This design was run with modified .lib files in place of the original ASAP7 PDK's. Gate delays, capacitances and power were changed (see the excerpt below), so these are not the results of the original ASAP7. The PDK's .lef, .gds and wire RC files are unchanged.

### config.mk
export PLATFORM = asap7
export DESIGN_NAME = alu_operand_stage_rv32i
export DESIGN_NICKNAME = d
export VERILOG_FILES = /design/src/rtl/alu_operand_stage_rv32i.sv
export SDC_FILE = /design/constraint.sdc
export NUM_CORES = 1
export LEC_CHECK = 0
export ABC_AREA = 1
export BUFFER_PORTS_ARGS = -buffer_cell BUFx4_ASAP7_75t_R
export CORE_ASPECT_RATIO = 2
export CORE_MARGIN = 1
export CORE_UTILIZATION = 60
export CORNER = TC
export DETAILED_ROUTE_END_ITERATION = 8
export PLACE_DENSITY = 0.87
export SLEW_MARGIN = 5
export SYNTH_ARGS = -nofsm -noshare
export SYNTH_HDL_FRONTEND = slang
export SYNTH_SLANG_ARGS = --single-unit
export TC_NLDM_LIB_FILES = /design/modified/asap7sc7p5t_AO_RVT_TT_nldm_211120.lib /design/modified/asap7sc7p5t_INVBUF_RVT_TT_nldm_220122.lib /design/modified/asap7sc7p5t_OA_RVT_TT_nldm_211120.lib /design/modified/asap7sc7p5t_SIMPLE_RVT_TT_nldm_211120.lib /design/modified/asap7sc7p5t_SEQ_RVT_TT_nldm_220123.lib
### constraint.sdc
# times in ps, capacitances in fF
create_clock -name clk -period 476 [get_ports clk]
set_input_delay 23.8 -clock clk [delete_from_list [all_inputs] [get_ports clk]]
set_output_delay 23.8 -clock clk [all_outputs]
set_load 2 [all_outputs]
### src/rtl/alu_operand_stage_rv32i.sv
// alu_operand_stage_rv32i: registered operand-select stage feeding the RV32I adder, two-entry skid buffer
// Ports: clk/rst (sync, active-high), flush; upstream in_valid/in_ready with rs1_data, rs2_data, imm, pc,
// src_a_sel, src_b_sel, sub; downstream out_valid/out_ready with op_a, op_b, op_type.
module alu_operand_stage_rv32i #(
    parameter int WIDTH = 32
) (
    input  logic             clk,
    input  logic             rst,
    input  logic             flush,
    input  logic             in_valid,
    output logic             in_ready,
    input  logic [WIDTH-1:0] rs1_data,
    input  logic [WIDTH-1:0] rs2_data,
    input  logic [WIDTH-1:0] imm,
    input  logic [WIDTH-1:0] pc,
    input  logic             src_a_sel,
    input  logic             src_b_sel,
    input  logic             sub,
    output logic             out_valid,
    input  logic             out_ready,
    output logic [WIDTH-1:0] op_a,
    output logic [WIDTH-1:0] op_b,
    output logic             op_type
);
    logic             skid_valid;
    logic [WIDTH-1:0] skid_a;
    logic [WIDTH-1:0] skid_b;
    logic             skid_type;
    logic             accept;
    logic             drain;
    logic [WIDTH-1:0] new_a;
    logic [WIDTH-1:0] new_b;
    logic             new_type;

    // Ready depends only on the skid flag, never on out_ready
    assign in_ready = ~skid_valid & ~rst;
    assign accept   = in_valid & in_ready & ~flush;
    assign drain    = out_valid & out_ready;
    assign new_a    = src_a_sel ? pc : rs1_data;
    assign new_b    = src_b_sel ? imm : rs2_data;
    // RV32I has no SUBI, so immediate operations always add
    assign new_type = sub & ~src_b_sel;

    always_ff @(posedge clk) begin
        if (rst) begin
            out_valid  <= 1'b0;
            skid_valid <= 1'b0;
            op_a       <= '0;
            op_b       <= '0;
            op_type    <= 1'b0;
            skid_a     <= '0;
            skid_b     <= '0;
            skid_type  <= 1'b0;
        end else if (flush) begin
            out_valid  <= 1'b0;
            skid_valid <= 1'b0;
        end else begin
            // accept never coincides with a full skid, so these cover every legal case
            out_valid  <= accept | skid_valid | (out_valid & ~drain);
            skid_valid <= (accept & out_valid & ~drain) | (skid_valid & ~drain);
            if (drain & skid_valid) begin
                op_a    <= skid_a;
                op_b    <= skid_b;
                op_type <= skid_type;
            end else if (accept & (~out_valid | drain)) begin
                op_a    <= new_a;
                op_b    <= new_b;
                op_type <= new_type;
            end
            if (accept & out_valid & ~drain) begin
                skid_a    <= new_a;
                skid_b    <= new_b;
                skid_type <= new_type;
            end
        end
    end
endmodule

### asap7_excerpts/config.mk
# From asap7/config.mk (excerpt)
# The design's config.mk overrides what is set with ?=.
export DONT_USE_CELLS          = *x1p*_ASAP7* *xp*_ASAP7*
export DONT_USE_CELLS          += SDF* ICG*
export IO_PLACER_H             ?= M4
export IO_PLACER_V             ?= M5
export PLACE_DENSITY ?= 0.60
export MIN_ROUTING_LAYER       ?= M2
export MIN_CLK_ROUTING_LAYER   ?= M4
export MAX_ROUTING_LAYER       ?= M7
### asap7_excerpts/tech.lef
# From asap7/lef/asap7_tech_1x_201209.lef (excerpt)
LAYER M1
  TYPE ROUTING ;
  DIRECTION VERTICAL ;
  PITCH 0.036 ;
  WIDTH 0.018 ;
END M1
LAYER M2
  TYPE ROUTING ;
  DIRECTION HORIZONTAL ;
  WIDTH 0.018 ;
  PITCH 0.045 0.036 ;
END M2
LAYER M3
  TYPE ROUTING ;
  DIRECTION VERTICAL ;
  PITCH 0.036 ;
  WIDTH 0.018 ;
END M3
LAYER M4
  TYPE ROUTING ;
  DIRECTION HORIZONTAL ;
  PITCH 0.048 ;
  WIDTH 0.024 ;
END M4
LAYER M5
  TYPE ROUTING ;
  DIRECTION VERTICAL ;
  PITCH 0.048 ;
  WIDTH 0.024 ;
END M5
LAYER M6
  TYPE ROUTING ;
  DIRECTION HORIZONTAL ;
  PITCH 0.064 ;
  WIDTH 0.032 ;
END M6
LAYER M7
  TYPE ROUTING ;
  DIRECTION VERTICAL ;
  PITCH 0.064 ;
  WIDTH 0.032 ;
  TYPE ROUTING ;
  DIRECTION VERTICAL ;
END M7
# From asap7/lef/asap7sc7p5t_28_R_1x_220121a.lef (excerpt)
SITE asap7sc7p5t
  CLASS CORE ;
  SIZE 0.054 BY 0.270 ;
END asap7sc7p5t
### asap7_excerpts/setRC.tcl
# From asap7/setRC.tcl (excerpt)
# kohm/um and fF/um, for estimates until the routed wires are extracted.
set_layer_rc -layer M2 -resistance 4.62311E-02 -capacitance 1.84542E-01
set_layer_rc -layer M3 -resistance 3.63251E-02 -capacitance 1.53955E-01
set_layer_rc -layer M4 -resistance 2.03083E-02 -capacitance 1.89434E-01
set_layer_rc -layer M5 -resistance 1.93005E-02 -capacitance 1.71593E-01
set_layer_rc -layer M6 -resistance 1.18619E-02 -capacitance 1.76146E-01
set_layer_rc -layer M7 -resistance 1.25311E-02 -capacitance 1.47030E-01
set_wire_rc -signal -resistance 3.23151E-02 -capacitance 1.73323E-01
set_wire_rc -clock -resistance 5.13971E-02 -capacitance 1.44549E-01
### asap7_excerpts/modified/cells.lib
/* Modified .lib (not the original ASAP7 values) */
/* An excerpt, not the whole library; the values are the modified ones that the flow read. Cells:
   for some kinds of gate, the type with the most instances after synthesis (run 1). Some cells of
   the worst setup path after synthesis (run 1) are included. Delay tables are given for some arcs
   of that path, cut to the rows and columns near its slews and loads. Further tables are examples,
   with their first few index points only. All files have the units and conditions of the first.
   Everything else is left out. */
/* /design/modified/asap7sc7p5t_AO_RVT_TT_nldm_211120.lib (modified) */
library (asap7sc7p5t_AO_RVT_TT_nldm_211120) {
  delay_model : table_lookup;
  capacitive_load_unit (1,ff);
  leakage_power_unit : "1pW";
  time_unit : "1ps";
  voltage_unit : "1V";
  nom_voltage : 0.7;
  lu_table_template (delay_template_7x7_x1) {
    variable_1 : input_net_transition;
    variable_2 : total_output_net_capacitance;
  }
  power_lut_template (power_template_7x7_x1) {
    variable_1 : input_transition_time;
    variable_2 : total_output_net_capacitance;
  }
  cell (AOI21x1_ASAP7_75t_R) {
    area : 0.11664;
    leakage_power () {
      value : 157.429;
    }
    pin (Y) {
      direction : output;
      function : "(!A1 * !B) + (!A2 * !B)";
      max_capacitance : 23.04;
      timing () {
        related_pin : "A2";
        timing_sense : negative_unate;
        timing_type : combinational;
        cell_rise (delay_template_7x7_x1) {
          index_1 ("5, 10");
          index_2 ("0.36, 0.72, 1.44");
          values ( \
            "6.6122, 7.69005, 9.81188", \
            "7.65375, 8.71852, 10.8665" \
          );
        }
      }
      internal_power () {
        related_pin : "B";
        when : "(!A1 * !A2)";
        rise_power (power_template_7x7_x1) {
          index_1 ("5, 10, 20");
          index_2 ("0.36, 0.72, 1.44");
          values ( \
            "0.311998, 0.316853, 0.322777", \
            "0.304932, 0.31097, 0.316432", \
            "0.30461, 0.304534, 0.30643" \
          );
        }
      }
    }
    pin (A1) {
      direction : input;
      capacitance : 1.13477;
      rise_capacitance : 1.12081;
      fall_capacitance : 1.13477;
    }
    pin (A2) {
      direction : input;
      capacitance : 0.982555;
      rise_capacitance : 0.982555;
      fall_capacitance : 0.981714;
    }
    pin (B) {
      direction : input;
      capacitance : 1.15706;
      rise_capacitance : 1.15706;
      fall_capacitance : 1.15505;
    }
  }
}
/* /design/modified/asap7sc7p5t_INVBUF_RVT_TT_nldm_220122.lib (modified) */
library (asap7sc7p5t_INVBUF_RVT_TT_nldm_211120) {
  lu_table_template (delay_template_7x7_x1) {
    variable_1 : input_net_transition;
    variable_2 : total_output_net_capacitance;
  }
  cell (BUFx2_ASAP7_75t_R) {
    area : 0.0729;
    leakage_power () {
      value : 189.632;
    }
    pin (Y) {
      direction : output;
      function : "A";
      max_capacitance : 92.16;
      timing () {
        related_pin : "A";
        timing_sense : positive_unate;
        timing_type : combinational;
        cell_rise (delay_template_7x7_x1) {
          index_1 ("10, 20, 40");
          index_2 ("5.76, 11.52, 23.04");
          values ( \
            "31.5028, 44.2761, 69.6172", \
            "35.004, 47.7743, 73.1678", \
            "41.2064, 54.0314, 79.3597" \
          );
        }
      }
    }
    pin (A) {
      direction : input;
      capacitance : 0.528936;
      rise_capacitance : 0.528936;
      fall_capacitance : 0.528888;
    }
  }
  cell (INVx1_ASAP7_75t_R) {
    area : 0.04374;
    leakage_power () {
      value : 89.0163;
    }
    pin (Y) {
      direction : output;
      function : "!A";
      max_capacitance : 46.08;
    }
    pin (A) {
      direction : input;
      capacitance : 0.533138;
      rise_capacitance : 0.533138;
      fall_capacitance : 0.532896;
    }
  }
  cell (INVx2_ASAP7_75t_R) {
    area : 0.05832;
    pin (Y) {
      direction : output;
      function : "!A";
      max_capacitance : 92.16;
      timing () {
        related_pin : "A";
        timing_sense : negative_unate;
        timing_type : combinational;
        cell_rise (delay_template_7x7_x1) {
          index_1 ("10, 20, 40, 80");
          index_2 ("1.44, 2.88, 5.76");
          values ( \
            "6.87186, 9.28554, 14.0609", \
            "9.18868, 12.2999, 17.2478", \
            "12.3412, 16.6693, 23.0833", \
            "16.6207, 22.6114, 31.6232" \
          );
        }
      }
    }
    pin (A) {
      direction : input;
      capacitance : 1.02582;
      rise_capacitance : 1.02582;
      fall_capacitance : 1.02478;
    }
  }
}
/* /design/modified/asap7sc7p5t_OA_RVT_TT_nldm_211120.lib (modified) */
library (asap7sc7p5t_OA_RVT_TT_nldm_211120) {
  lu_table_template (delay_template_7x7_x1) {
    variable_1 : input_net_transition;
    variable_2 : total_output_net_capacitance;
  }
  cell (OAI21x1_ASAP7_75t_R) {
    area : 0.11664;
    leakage_power () {
      value : 253.554;
    }
    pin (Y) {
      direction : output;
      function : "(!A1 * !A2) + (!B)";
      max_capacitance : 46.08;
      timing () {
        related_pin : "A1";
        timing_sense : negative_unate;
        timing_type : combinational;
        cell_rise (delay_template_7x7_x1) {
          index_1 ("5, 10, 20");
          index_2 ("0.72, 1.44");
          values ( \
            "9.60839, 12.2587", \
            "11.0192, 13.6961", \
            "13.9455, 16.7614" \
          );
        }
      }
    }
    pin (A1) {
      direction : input;
      capacitance : 0.789804;
      rise_capacitance : 0.789804;
      fall_capacitance : 0.778906;
    }
    pin (A2) {
      direction : input;
      capacitance : 0.676273;
      rise_capacitance : 0.676273;
      fall_capacitance : 0.67622;
    }
    pin (B) {
      direction : input;
      capacitance : 0.88799;
      rise_capacitance : 0.88647;
      fall_capacitance : 0.88799;
    }
  }
}
/* /design/modified/asap7sc7p5t_SIMPLE_RVT_TT_nldm_211120.lib (modified) */
library (asap7sc7p5t_SIMPLE_RVT_TT_nldm_211120) {
  lu_table_template (delay_template_7x7_x1) {
    variable_1 : input_net_transition;
    variable_2 : total_output_net_capacitance;
  }
  power_lut_template (power_template_7x7_x1) {
    variable_1 : input_transition_time;
    variable_2 : total_output_net_capacitance;
  }
  cell (AND2x2_ASAP7_75t_R) {
    area : 0.08748;
    leakage_power () {
      value : 148.288;
    }
    pin (Y) {
      direction : output;
      function : "(A * B)";
      max_capacitance : 92.16;
      timing () {
        related_pin : "A";
        timing_sense : positive_unate;
        timing_type : combinational;
        cell_rise (delay_template_7x7_x1) {
          index_1 ("5, 10, 20");
          index_2 ("1.44, 2.88");
          values ( \
            "20.6027, 24.4018", \
            "21.8869, 25.6746", \
            "24.3346, 28.1157" \
          );
        }
      }
    }
    pin (A) {
      direction : input;
      capacitance : 0.410827;
      rise_capacitance : 0.410827;
      fall_capacitance : 0.399588;
    }
    pin (B) {
      direction : input;
      capacitance : 0.447374;
      rise_capacitance : 0.447121;
      fall_capacitance : 0.447374;
    }
  }
  cell (NAND2x1_ASAP7_75t_R) {
    area : 0.08748;
    leakage_power () {
      value : 145.977;
    }
    pin (Y) {
      direction : output;
      function : "(!A) + (!B)";
      max_capacitance : 46.08;
      timing () {
        related_pin : "A";
        timing_sense : negative_unate;
        timing_type : combinational;
        cell_fall (delay_template_7x7_x1) {
          index_1 ("5, 10");
          index_2 ("0.72, 1.44");
          values ( \
            "4.63745, 5.94307", \
            "5.46364, 6.78317" \
          );
        }
      }
      timing () {
        related_pin : "B";
        timing_sense : negative_unate;
        timing_type : combinational;
        cell_rise (delay_template_7x7_x1) {
          index_1 ("5, 10");
          index_2 ("0.72, 1.44, 2.88");
          values ( \
            "5.21978, 7.11921, 10.7533", \
            "6.30044, 8.16453, 11.8062" \
          );
        }
      }
      internal_power () {
        related_pin : "B";
        rise_power (power_template_7x7_x1) {
          index_1 ("5, 10, 20");
          index_2 ("0.72, 1.44, 2.88");
          values ( \
            "0.153177, 0.15927, 0.164205", \
            "0.147151, 0.151925, 0.157447", \
            "0.14119, 0.144822, 0.150324" \
          );
        }
      }
    }
    pin (A) {
      direction : input;
      capacitance : 0.663423;
      rise_capacitance : 0.663423;
      fall_capacitance : 0.639161;
    }
    pin (B) {
      direction : input;
      capacitance : 0.663522;
      rise_capacitance : 0.662525;
      fall_capacitance : 0.663522;
    }
  }
  cell (NAND3x1_ASAP7_75t_R) {
    area : 0.16038;
    pin (Y) {
      direction : output;
      function : "(!A) + (!B) + (!C)";
      max_capacitance : 46.08;
      timing () {
        related_pin : "B";
        timing_sense : negative_unate;
        timing_type : combinational;
        cell_fall (delay_template_7x7_x1) {
          index_1 ("20, 40, 80");
          index_2 ("0.72, 1.44, 2.88");
          values ( \
            "7.24792, 8.73816, 11.4202", \
            "8.86755, 10.731, 13.8722", \
            "10.733, 13.2633, 17.4079" \
          );
        }
      }
    }
    pin (A) {
      direction : input;
      capacitance : 0.866699;
      rise_capacitance : 0.865968;
      fall_capacitance : 0.866699;
    }
    pin (B) {
      direction : input;
      capacitance : 0.844421;
      rise_capacitance : 0.844421;
      fall_capacitance : 0.808804;
    }
    pin (C) {
      direction : input;
      capacitance : 0.80936;
      rise_capacitance : 0.80936;
      fall_capacitance : 0.770379;
    }
  }
  cell (NOR2x2_ASAP7_75t_R) {
    area : 0.1458;
    leakage_power () {
      value : 162.485;
    }
    pin (Y) {
      direction : output;
      function : "(!A * !B)";
      max_capacitance : 92.16;
      timing () {
        related_pin : "A";
        timing_sense : negative_unate;
        timing_type : combinational;
        cell_rise (delay_template_7x7_x1) {
          index_1 ("5, 10");
          index_2 ("1.44, 2.88");
          values ( \
            "9.33048, 12.1921", \
            "10.8226, 13.7028" \
          );
        }
      }
    }
    pin (A) {
      direction : input;
      capacitance : 1.54463;
      rise_capacitance : 1.49011;
      fall_capacitance : 1.54463;
    }
    pin (B) {
      direction : input;
      capacitance : 1.64066;
      rise_capacitance : 1.64066;
      fall_capacitance : 1.63482;
    }
  }
  cell (OR3x1_ASAP7_75t_R) {
    area : 0.08748;
    leakage_power () {
      value : 156.083;
    }
    pin (Y) {
      direction : output;
      function : "(A) + (B) + (C)";
      max_capacitance : 46.08;
      timing () {
        related_pin : "A";
        timing_sense : positive_unate;
        timing_type : combinational;
        cell_rise (delay_template_7x7_x1) {
          index_1 ("5, 10, 20");
          index_2 ("0.72, 1.44, 2.88");
          values ( \
            "8.64806, 10.6372, 14.4175", \
            "9.73726, 11.7227, 15.5089", \
            "11.606, 13.5962, 17.3866" \
          );
        }
      }
    }
    pin (A) {
      direction : input;
      capacitance : 0.550103;
      rise_capacitance : 0.550103;
      fall_capacitance : 0.548153;
    }
    pin (B) {
      direction : input;
      capacitance : 0.514348;
      rise_capacitance : 0.503821;
      fall_capacitance : 0.514348;
    }
    pin (C) {
      direction : input;
      capacitance : 0.514614;
      rise_capacitance : 0.503105;
      fall_capacitance : 0.514614;
    }
  }
}
/* /design/modified/asap7sc7p5t_SEQ_RVT_TT_nldm_220123.lib (modified) */
library (asap7sc7p5t_SEQ_RVT_TT_nldm_220123) {
  lu_table_template (delay_template_7x7) {
    variable_1 : input_net_transition;
    variable_2 : total_output_net_capacitance;
  }
  power_lut_template (passive_power_template_7x1) {
    variable_1 : input_transition_time;
  }
  cell (DFFHQNx1_ASAP7_75t_R) {
    area : 0.2916;
    leakage_power () {
      value : 264.198;
    }
    pin (QN) {
      direction : output;
      function : "IQN";
      max_capacitance : 46.08;
      timing () {
        related_pin : "CLK";
        timing_sense : non_unate;
        timing_type : rising_edge;
        cell_fall (delay_template_7x7) {
          index_1 ("5, 10");
          index_2 ("0.72, 1.44, 2.88");
          values ( \
            "43.1267, 48.0976, 55.9977", \
            "44.7785, 49.7482, 57.6489" \
          );
        }
      }
    }
    pin (CLK) {
      direction : input;
      capacitance : 0.337063;
      rise_capacitance : 0.336872;
      fall_capacitance : 0.337063;
      internal_power () {
        when : "(!D * !QN)";
        fall_power (passive_power_template_7x1) {
          index_1 ("5, 10, 20");
          values ( \
            "0.608267, 0.604629, 0.598376" \
          );
        }
      }
    }
    pin (D) {
      direction : input;
      capacitance : 0.396764;
      rise_capacitance : 0.396764;
      fall_capacitance : 0.394551;
    }
    ff (IQN,IQNN) {
      clocked_on : "CLK";
      next_state : "!D";
    }
  }
}
Results with the modified .lib:
* The excerpt's cells in the synthesized netlist (run 1)
** Cells by type
- NAND2x1 :: count 525, area of all instances 45.927 sq um
- INVx1 :: count 139, area of all instances 6.080 sq um
- DFFHQNx1 :: count 132, area of all instances 38.491 sq um
- AOI21x1 :: count 132, area of all instances 15.396 sq um
- NAND3x1 :: count 131, area of all instances 21.010 sq um
- BUFx2 :: count 43, area of all instances 3.135 sq um
- INVx2 :: count 2, area of all instances 0.117 sq um
- NOR2x2 :: count 1, area of all instances 0.146 sq um
- OAI21x1 :: count 1, area of all instances 0.117 sq um
- AND2x2 :: count 1, area of all instances 0.087 sq um
- OR3x1 :: count 1, area of all instances 0.087 sq um
- other types (6) :: count 44, area of all instances 4.564 sq um
- all cells :: count 1152, area of all instances 135.157 sq um

* Worst setup path after synthesis (run 1), arc by arc
OpenSTA, ideal clock, no wires.
** Launch
- Kind :: register to register
- Clock arrival at the launching flip-flop :: 0.0 ps
** Arc by arc
- DFFHQNx1 :: arc CLK to QN, edges rise to fall, input transition 0.0 ps, fanout 3, load capacitance 2.30 fF, cell delay 51.2 ps
- INVx2 :: arc A to Y, edges fall to rise, input transition 29.4 ps, fanout 5, load capacitance 2.98 fF, cell delay 14.6 ps
- BUFx2 :: arc A to Y, edges rise to rise, input transition 16.8 ps, fanout 10, load capacitance 7.05 fF, cell delay 36.7 ps
- BUFx2 :: arc A to Y, edges rise to rise, input transition 38.3 ps, fanout 10, load capacitance 8.44 fF, cell delay 46.7 ps
- NAND3x1 :: arc B to Y, edges rise to fall, input transition 45.3 ps, fanout 1, load capacitance 0.66 fF, cell delay 9.0 ps
- NAND2x1 :: arc B to Y, edges fall to rise, input transition 9.3 ps, fanout 1, load capacitance 0.66 fF, cell delay 6.0 ps
- NAND2x1 :: arc A to Y, edges rise to fall, input transition 7.9 ps, fanout 1, load capacitance 0.98 fF, cell delay 5.6 ps
- AOI21x1 :: arc A2 to Y, edges fall to rise, input transition 8.7 ps, fanout 1, load capacitance 0.40 fF, cell delay 7.5 ps
** End of the path
- Data arrival time :: 177.2 ps
- Data required time :: 456.2 ps
- Path slack :: 279.1 ps

Results with the modified .lib:
==> results of run 1 <==
## cell usage in the layout (no fill, tap or decap), types with 2 or more instances in the layout
master | netlist | routed
BUFx2 | 43 | 362
BUFx4 | 0 | 202
INVx1 | 139 | 138
BUFx3 | 27 | 3
BUFx24 | 0 | 2
NAND2x1 | 525 | 525
BUFx5 | 0 | 3
BUFx10 | 0 | 17
INVx2 | 2 | 9
DFFHQNx1 | 132 | 132
AOI21x1 | 132 | 132
BUFx6f | 8 | 5
NAND2x2 | 2 | 2
NAND3x1 | 131 | 131
## worst register-to-register path, delay by kind of cell, from the launching register on
kind | cells | stage delay (ps)
buf+inv | 4 | 172
flops | 1 | 58
simple gates | 3 | 49
compound gates | 1 | 8
## metrics by stage
| stage | cells | util (%) | hold WS [ps] | cell area, um^2 | total power [W] |
|---|---|---|---|---|---|
| final | 1825 | 83.2 | 8.89 | 186 | 0.000787 |
| after global placement | 1435 | 69.2 | 54.0 | 154 | 0.000482 |
| after floorplan | 1152 | - | 28.4 | 135 | 0.000443 |
| after global routing | 1825 | 83.2 | 3.58 | 186 | 0.000805 |
| after CTS | 1759 | 80.7 | -24.3 | 180 | 0.000773 |
| after detailed placement | 1435 | 69.2 | 54.0 | 154 | 0.000483 |
## Yosys cell counts (all sizes together)
| cell type | n |
|---|---|
| OR3 | 1 |
| NOR2 | 2 |
| AOI21 | 132 |
| OAI21 | 1 |
| NAND3 | 131 |
| BUF | 83 |
| DFFHQN | 132 |
| AND2 | 1 |
| INV | 142 |
| NAND2 | 527 |
## layer usage
metal / track usage (%) / vias up / wire, um / share of wire (%)
M1: - / 4517 / - / -
M2: 25.2 / 6061 / 1040 / 30
M3: 31.7 / 660 / 1920 / 56
M4: 3.78 / 140 / 304 / 8.9
M5: 3.60 / 0 / 151 / 4.4
M6: 0 / 0 / 0 / 0
M7: 0 / - / 0 / 0
## cell type report
class                   instances  area [um^2]  area share (%)
repair buffers                570         48.7            26.2
inverters                     142         6.28            3.39
multi-input cells             795         83.1            44.8
flip-flops and latches        132         38.5            20.7
clock inverters                 6        0.350           0.189
well taps                     156         4.55            2.45
clock buffers                  24         4.01            2.16
## cell families (layout without fill, tap and decap cells)
| logic type | after synthesis | count (layout) | synth area share, % |
|---|---|---|---|
| buf+inv | 225 | 742 | 10.0 |
| flops | 132 | 132 | 28.5 |
| compound gates | 133 | 133 | 11.5 |
| simple gates | 662 | 662 | 50.0 |
## registers in the layout, summed over array words and instances, names as in the netlist
name,flops
op_type,1
skid_valid,1
out_valid,1
skid_a,32
skid_b,32
op_a,32
op_b,32
skid_type,1
## power breakdown
part / total [W] / internal (W) / switching [W]
logic: 0.000163 / 0.0000837 / 0.0000791
registers: 0.000357 / 0.000356 / 0.00000111
clock network: 0.000267 / 0.000159 / 0.000108
## worst paths after layout
check | endpoint | startpoint
worst max-delay path | in_ready | rst
worst min-delay path | skid_b[12] | rs2_data[12]
worst max register to register | skid_b[8] | skid_valid
worst min register to register | op_a[7] | op_a[7]
## timing repair
action,in CTS,in global routing
endpoints found under the setup margin,0,0
hold buffers,294,64
setup buffers,0,0
hold endpoints to repair,132,58
==> flow_summary_export.csv, run 1 <==
group,metric,value,unit
floorplan,ios,203,
floorplan,initial_core_util,60.6,%
critical_path,cpMaxStageDelayCell,"BUFx24",
sta,tightestPinTransition,285,ps
cts,cts_tree,"built",
synth,synth_top_area_share,34.0,%
synth,synthTopCellsByArea,"NAND2x1, DFFHQNx1, NAND3x1, AOI21x1, INVx1",
cts,clock-sinks,132,
synth,postSynthCellCount,1152,
critical_path,slowest_delay,70,ps
critical_path,cp-end-kind,"primary output",
place,dpl_worst_slack,197,ps
power,powerDensity,4240,nW/um^2
sta,clock.fmax,2620,MHz
cts,cts_buffer_depth,2,
sta,rsz0062_at_grt,"false",
drt,drt_first_pass_iters,6,
critical_path,critPathArrivalTime,358,ps
critical_path,reg2reg_slack,174,ps
global_route,grt_pass1_vias,11000,
final_layout,area_delta_synth_final,37.3,%
sta,setup_viol,0,
drt,vias_per_cell,6.23,
sta,report.final.slew_viol_count,0,
global_route,grt_max_degree,132,
place,place.port_buffers,202,
synth,synth_warnings,1,
critical_path,critPathKind,"input pin to primary output",
cts,clock_latency,94,ps
final_layout,fillCellCount,901,
global_route,grtUsageTotal,13.4,%
global_route,grt_pass1_wl,5.12,mm
sta,post-route-period-util,80.2,%
cts,clockRootBuffer,"BUFx4",
global_route,globalRouteOverflowTotal,0,
place,gp_congestion,0.532,
sta,tns,0,ps
power,ir_worst_vdd,2.91,mV
sta,maxSlewHeadroom,10.8,%
worst_hold_path,hold_class,"input pin to flop",
sta,fin_crit,382,ps
synth,syn_area,135,um^2
synth,synth_sequential_area_ratio,28.5,%
floorplan,rows,78,
run_status,status,"complete, no violations",
cts,numCtsBuffers,17,
critical_path,crit_required,452,ps
final_layout,diodes,0,
drt,finalWirelength,3.42,mm
final_layout,nets,1794,
critical_path,start_kind,"input pin",
synth,syn_avg_cell_area,0.117,um^2
sta,skew,5.96,ps
worst_hold_path,holdPathStages,7,
drt,route.detailed.drc,0,
sta,fin_ws,94.2,ps
drt,ant_nets,0,
synth,synth.distinct_cells,17,
drt,drt_iter0_drc,209,
critical_path,cp.buffers_inverters,10,
drt,num_vias,11400,
critical_path,path_delay_family,"buffers and inverters",
floorplan,core-area,223,um^2
drt,avgRoutedWirePerCell,1.88,um
sta,finalHoldViolations,0,
floorplan,die_area,293,um^2
critical_path,cpMostUsedCell,"BUFx2",
cts,clkTransAtPathRegs,14,ps
power,leakagePower,234,nW
final_layout,final_layout_size_suffix_gt1_share,36.4,%
critical_path,worstSetupPathDepth,11,
place,dp_hpwl,1.81,mm
critical_path,crit_path_max_fanout,70,
cts,cts.htree.levels,4,
synth,synth_nets,1288,
critical_path,path_cells,"BUFx2 -> BUFx2 -> BUFx2 -> BUFx6f -> BUFx10 -> BUFx24 -> BUFx24 -> INVx1 -> NAND2x1 -> INVx1 -> BUFx4",
floorplan,die_w,12.6,um
cts,cts_resized,0,
flow_run,cap_violations,0,
synth,yosysTopAreaCell,"NAND2x1",
critical_path,reg2reg_depth,8,
synth,ys_seq_elements,132,
floorplan,die_h,23.2,um
Note: power is estimated with default switching activity, not from simulation.
==> run 2: changes to the inputs <==
Settings changed: CORE_UTILIZATION 60 to 57, PLACE_DENSITY 0.87 to 0.84.
Clock period 476 ps to 398 ps, I/O delays scaled along.
Results with the modified .lib:
==> run 2 against run 1 <==
The flow now finishes with violations (hold timing). Clock-buffer cell count is 1 higher. Sequential power is 20% higher. Cell area is 0.31% lower. First-iteration DRC count is 42% lower. Wire length is 4.6% lower. Non-clock buffer count is 34 lower.
==> flow_summary_export.csv, run 2 (synthesis gave the netlist of run 1 again) <==
group,metric,value,unit
run_status,status,"complete, but fails checks",
run_status,violations,"hold timing",
drt,ant_nets,0,
drt,drt_iter0_drc,121,
drt,finalWirelength,3.26,mm
floorplan,initial_core_util,57.6,%
critical_path,crit_path_max_fanout,65,
drt,vias_per_cell,6.16,
global_route,grtUsageTotal,12.8,%
cts,cts.htree.levels,4,
cts,clkTransAtPathRegs,12,ps
cts,clock_latency,88,ps
drt,avgRoutedWirePerCell,1.82,um
floorplan,ios,203,
sta,report.final.slew_viol_count,0,
cts,clock-sinks,132,
final_layout,final_cell_count_no_fill,1797,
cts,cts_buffer_depth,2,
place,gp_congestion,0.529,
global_route,grt_pass1_vias,10800,
floorplan,core-area,234,um^2
final_layout,nets,1760,
place,dp_hpwl,1.84,mm
final_layout,final_layout_size_suffix_gt1_share,35.2,%
final_layout,area_delta_synth_final,36.8,%
sta,setup_viol,0,
sta,clock.fmax,3590,MHz
sta,post-route-period-util,69.9,%
power,leakagePower,234,nW
critical_path,start_kind,"flop",
sta,fin_crit,278,ps
place,dp.cells,1444,
critical_path,cpMaxStageDelayCell,"BUFx3",
final_layout,diodes,0,
sta,maxSlewHeadroom,11.9,%
place,place.port_buffers,202,
power,fin_total_pwr,0.00108,W
drt,route.detailed.drc,0,
critical_path,slowest_delay,103,ps
floorplan,die_h,23.8,um
critical_path,cpMostUsedCell,"NAND2x1",
cts,numCtsBuffers,17,
cts,cts_tree,"built",
floorplan,die_w,12.9,um
sta,skew,6.59,ps
drt,drt_first_pass_iters,6,
sta,finalHoldViolations,2,
final_layout,mostFrequentLayoutCell,"NAND2x1",
global_route,grt_max_degree,73,
power,powerDensity,5830,nW/um^2
critical_path,cp.buffers_inverters,3,
sta,whs,-2.02,ps
power,ir_worst_vdd,4.62,mV
drt,num_vias,11100,
cts,clockRootBuffer,"BUFx8",
final_layout,layout_common_cells,"NAND2x1, BUFx2, BUFx4",
global_route,grt_pass1_wl,5.04,mm
critical_path,path_cells,"INVx2 -> NAND3x1 -> BUFx3 -> NAND2x1 -> BUFx2 -> NAND2x1 -> NAND2x1 -> AOI21x1",
critical_path,path_delay_family,"buffers and inverters",
global_route,globalRouteOverflowTotal,0,
critical_path,cp-end-kind,"flop",
critical_path,crit_required,467,ps
critical_path,critPathArrivalTime,347,ps
sta,tightestPinTransition,282,ps
floorplan,rows,80,
critical_path,critPathKind,"flop to flop",
worst_hold_path,hold_class,"input pin to flop",
floorplan,die_area,306,um^2
sta,rsz0062_at_grt,"false",
sta,tns,0,ps
flow_run,cap_violations,0,
## run 2: power by group
part | total, W | leakage [nW] | switching, W | internal (W)
clock network | 0.000463 | 14.2 | 0.000155 | 0.000308
logic | 0.000187 | 187 | 0.0000917 | 0.0000954
registers | 0.000429 | 33.3 | 0.00000127 | 0.000428
total | 0.00108 | 234 | 0.000247 | 0.000831
## run 2: worst min-delay path: cells and delay by family
family | cells | cell delay (ps)
compound gates | 1 | 6
buf+inv | 2 | 44
simple gates | 5 | 29
## run 2: layer usage
layer | vias to the layer above | global-route usage, % | wire, um
M2 | 5839 | 24.5 | 1040
M5 | 0 | 3.67 | 124
M1 | 4451 | - | -
M3 | 651 | 29.2 | 1780
M4 | 131 | 4.05 | 321
M6 | 0 | 0 | 0
M7 | - | 0 | 0
## run 2: metrics by stage
stage | instance area (um^2) | util, % | setup WS [ps]
after floorplan | 135 | - | 201
after global routing | 185 | 78.9 | 108
final | 185 | 78.9 | 120
after detailed placement | 155 | 66.0 | 124
after global placement | 155 | 66.0 | 122
after CTS | 183 | 78.1 | 127
## run 2: what timing repair did
| item | CTS | global route |
|---|---|---|
| endpoints found under the hold margin | 132 | 25 |
| setup endpoints to repair | 0 | 0 |
| hold buffers | 296 | 25 |
| setup buffers | 0 | 0 |
| resized for setup | 0 | 0 |
## run 2: final timing paths
kind / from / endpoint / slack (ps) / cells after the start
max: out_valid / op_a[12] / 120 / 8
min: rs2_data[23] / op_b[23] / -2 / 8
max reg2reg: out_valid / op_a[12] / 120 / 8
min reg2reg: op_b[5] / op_b[5] / 54 / 3
## run 2: cell type report
cell class / instances / area, um^2
Multi-Input combinational cell: 795 / 83.1
Fill cell: 1023 / 49.5
Timing Repair Buffer: 536 / 45.6
Sequential cell: 132 / 38.5
Clock buffer: 25 / 6.28
Inverter: 142 / 6.28
Tap cell: 160 / 4.67
Clock inverter: 7 / 0.452
==> run 3: changes to the inputs <==
Settings changed: ABC_AREA 1 to 0, CORE_UTILIZATION 57 to 50, PLACE_DENSITY 0.84 to 0.8.
Clock period 398 ps to 230 ps, I/O delays scaled along.
Results with the modified .lib:
==> run 3 against run 2 <==
The run ends with setup timing unresolved. Critical path depth shrank 1. Clock-buffer cell count shrank 1. Cell area shrank 18%. Worst setup slack lost 130 ps. Highest routed layer unchanged.
==> flow_summary_export.csv, run 3 <==
group,metric,value,unit
cts,clkTransAtPathRegs,15,ps
critical_path,cp-end-kind,"flop",
global_route,grt_pass1_vias,9511,
cts,cts.htree.levels,4,
cts,clock-sinks,132,
synth,postSynthCellCount,963,
sta,maxSlewHeadroom,69.1,%
sta,tns,-657,ps
power,leakagePower,228,nW
cts,numCtsBuffers,17,
sta,finalHoldViolations,0,
sta,clock.fmax,4090,MHz
global_route,grt_max_degree,66,
power,powerDensity,10900,nW/um^2
run_status,violations,"setup timing",
floorplan,die_w,12.6,um
final_layout,final_layout_size_suffix_gt1_share,59.6,%
critical_path,start_kind,"flop",
global_route,grtUsageTotal,11.9,%
final_layout,fillCellCount,1026,
sta,fin_crit,244,ps
place,dp_hpwl,1.75,mm
synth,synth_common_cells,"OA211x2, INVx1, DFFHQNx1",
synth,synth_top_area_share,34.5,%
global_route,grt_pass1_wl,4.51,mm
power,ir_worst_vdd,6.91,mV
synth,yosys_most_used_dff,"DFFHQNx1",
drt,m3WireLength,1.57,mm
sta,setup_viol,69,
final_layout,nets,1437,
drt,finalWirelength,2.95,mm
drt,vias_per_cell,6.91,
sta,tightestPinTransition,98.9,ps
synth,yosysMostFrequentCell,"OA211x2",
drt,drt_iter0_drc,207,
floorplan,initial_core_util,51.0,%
final_layout,diodes,0,
drt,avgRoutedWirePerCell,2.01,um
cts,clockRootBuffer,"BUFx4",
floorplan,core-area,219,um^2
run_status,status,"complete, but fails checks",
synth,synthTopCellsByArea,"DFFHQNx1, OA211x2, AO21x1, OR4x1, BUFx2",
synth,ys_seq_elements,132,
floorplan,die_area,290,um^2
drt,route.detailed.drc,0,
final_layout,layout_common_cells,"BUFx2, BUFx4, OA211x2",
critical_path,critPathKind,"flop to flop",
synth,synth_sequential_area_ratio,34.5,%
sta,skew,5.01,ps
synth,syn_area,112,um^2
drt,ant_nets,0,
floorplan,ios,203,
drt,num_vias,10100,
cts,cts_buffer_depth,2,
worst_hold_path,hold_class,"input pin to flop",
flow_run,cap_violations,0,
power,fin_total_pwr,0.00166,W
drt,m4RoutedLength,295,um
final_layout,mostFrequentLayoutCell,"BUFx2",
final_layout,area_delta_synth_final,36.1,%
place,place.port_buffers,202,
critical_path,critPathArrivalTime,325,ps
drt,wl_m2,925,um
synth,synth_nets,1099,
place,gp_congestion,0.546,
place,dpl_worst_slack,1.69,ps
sta,post-route-period-util,106,%
place,place_area,127,um^2
critical_path,crit_path_max_fanout,9,
floorplan,rows,77,
critical_path,crit_required,310,ps
floorplan,die_h,23.1,um
sta,report.final.slew_viol_count,0,
synth,async_flop_share,0,%
sta,rsz0062_at_grt,"true",
sta,whs,5.77,ps
drt,drt_first_pass_iters,3,
synth,synth_warnings,1,
final_layout,final_cell_area,152,um^2
synth,synth.distinct_cells,20,
global_route,globalRouteOverflowTotal,0,
sta,fin_ws,-14.3,ps
cts,cts_tree,"built",
cts,clock_latency,94,ps
synth,yosysTopAreaCell,"DFFHQNx1",
synth,syn_avg_cell_area,0.116,um^2
[run 3: worst paths after layout]
| path | start | endpoint | slack, ps | depth (start not counted) |
|---|---|---|---|---|
| setup / recovery | skid_valid | op_b[13] | -14 | 7 |
| hold / removal | imm[20] | op_b[20] | 6 | 5 |
| setup reg to reg | skid_valid | op_b[13] | -14 | 7 |
| hold reg to reg | skid_type | skid_type | 58 | 2 |
[run 3: power by group]
| group | switching, W | internal (W) |
|---|---|---|
| clock | 0.000226 | 0.000349 |
| combinational | 0.000128 | 0.000204 |
| sequential | 0.00000488 | 0.000748 |
[run 3: layout make-up]
type / count / area, um^2 / share of cell area (%)
Timing Repair Buffer: 478 / 44.2 / 29.1
Sequential cell: 132 / 38.5 / 25.4
Tap cell: 154 / 4.49 / 2.96
Multi-Input combinational cell: 534 / 53.8 / 35.5
Clock buffer: 24 / 4.18 / 2.76
Clock inverter: 8 / 0.510 / 0.336
Inverter: 138 / 6.09 / 4.01
[run 3: repair_timing]
item | 4_1_cts | 5_1_grt
hold buffers | 209 | 17
hold endpoints to repair | 132 | 17
setup endpoints to repair | 1 | 133
gates cloned | 3 | 7
gates resized for setup | 21 | 28
pin swaps | 1 | 1
setup buffers | 3 | 9
[run 3: critical path, cell delays in order (launching register included)]
cell and delay, ps:
DFFHQNx2 64, BUFx6f 27, OR2x2 14, OA31x2 32, NOR2x2 25, BUFx6f 29
BUFx12f 22, AO21x1 14
[run 3: cells by family after synthesis]
| kind of cell | after synthesis | synth area share, % |
|---|---|---|
| buffers and inverters | 298 | 17.6 |
| flip-flops | 132 | 34.5 |
| AO/OA/AOI/OAI | 327 | 30.9 |
| AND/OR/NAND/NOR | 206 | 17.0 |
[run 3: through the flow]
stage / instances / util, %
global route: 1468 / 69.4
global placement: 1192 / 58.0
floorplan: 963 / -
detailed placement: 1192 / 58.0
CTS: 1439 / 67.7
finish: 1468 / 69.4
[run 3: routing by layer]
layer | global-route usage [%] | vias up | part of all wire, %
M1 | - | 3942 | -
M2 | 23.2 | 5345 | 31
M3 | 26.0 | 718 | 53
M4 | 3.44 | 141 | 10
M5 | 4.83 | 0 | 5.2
M6 | 0 | 0 | 0
M7 | 0 | - | 0
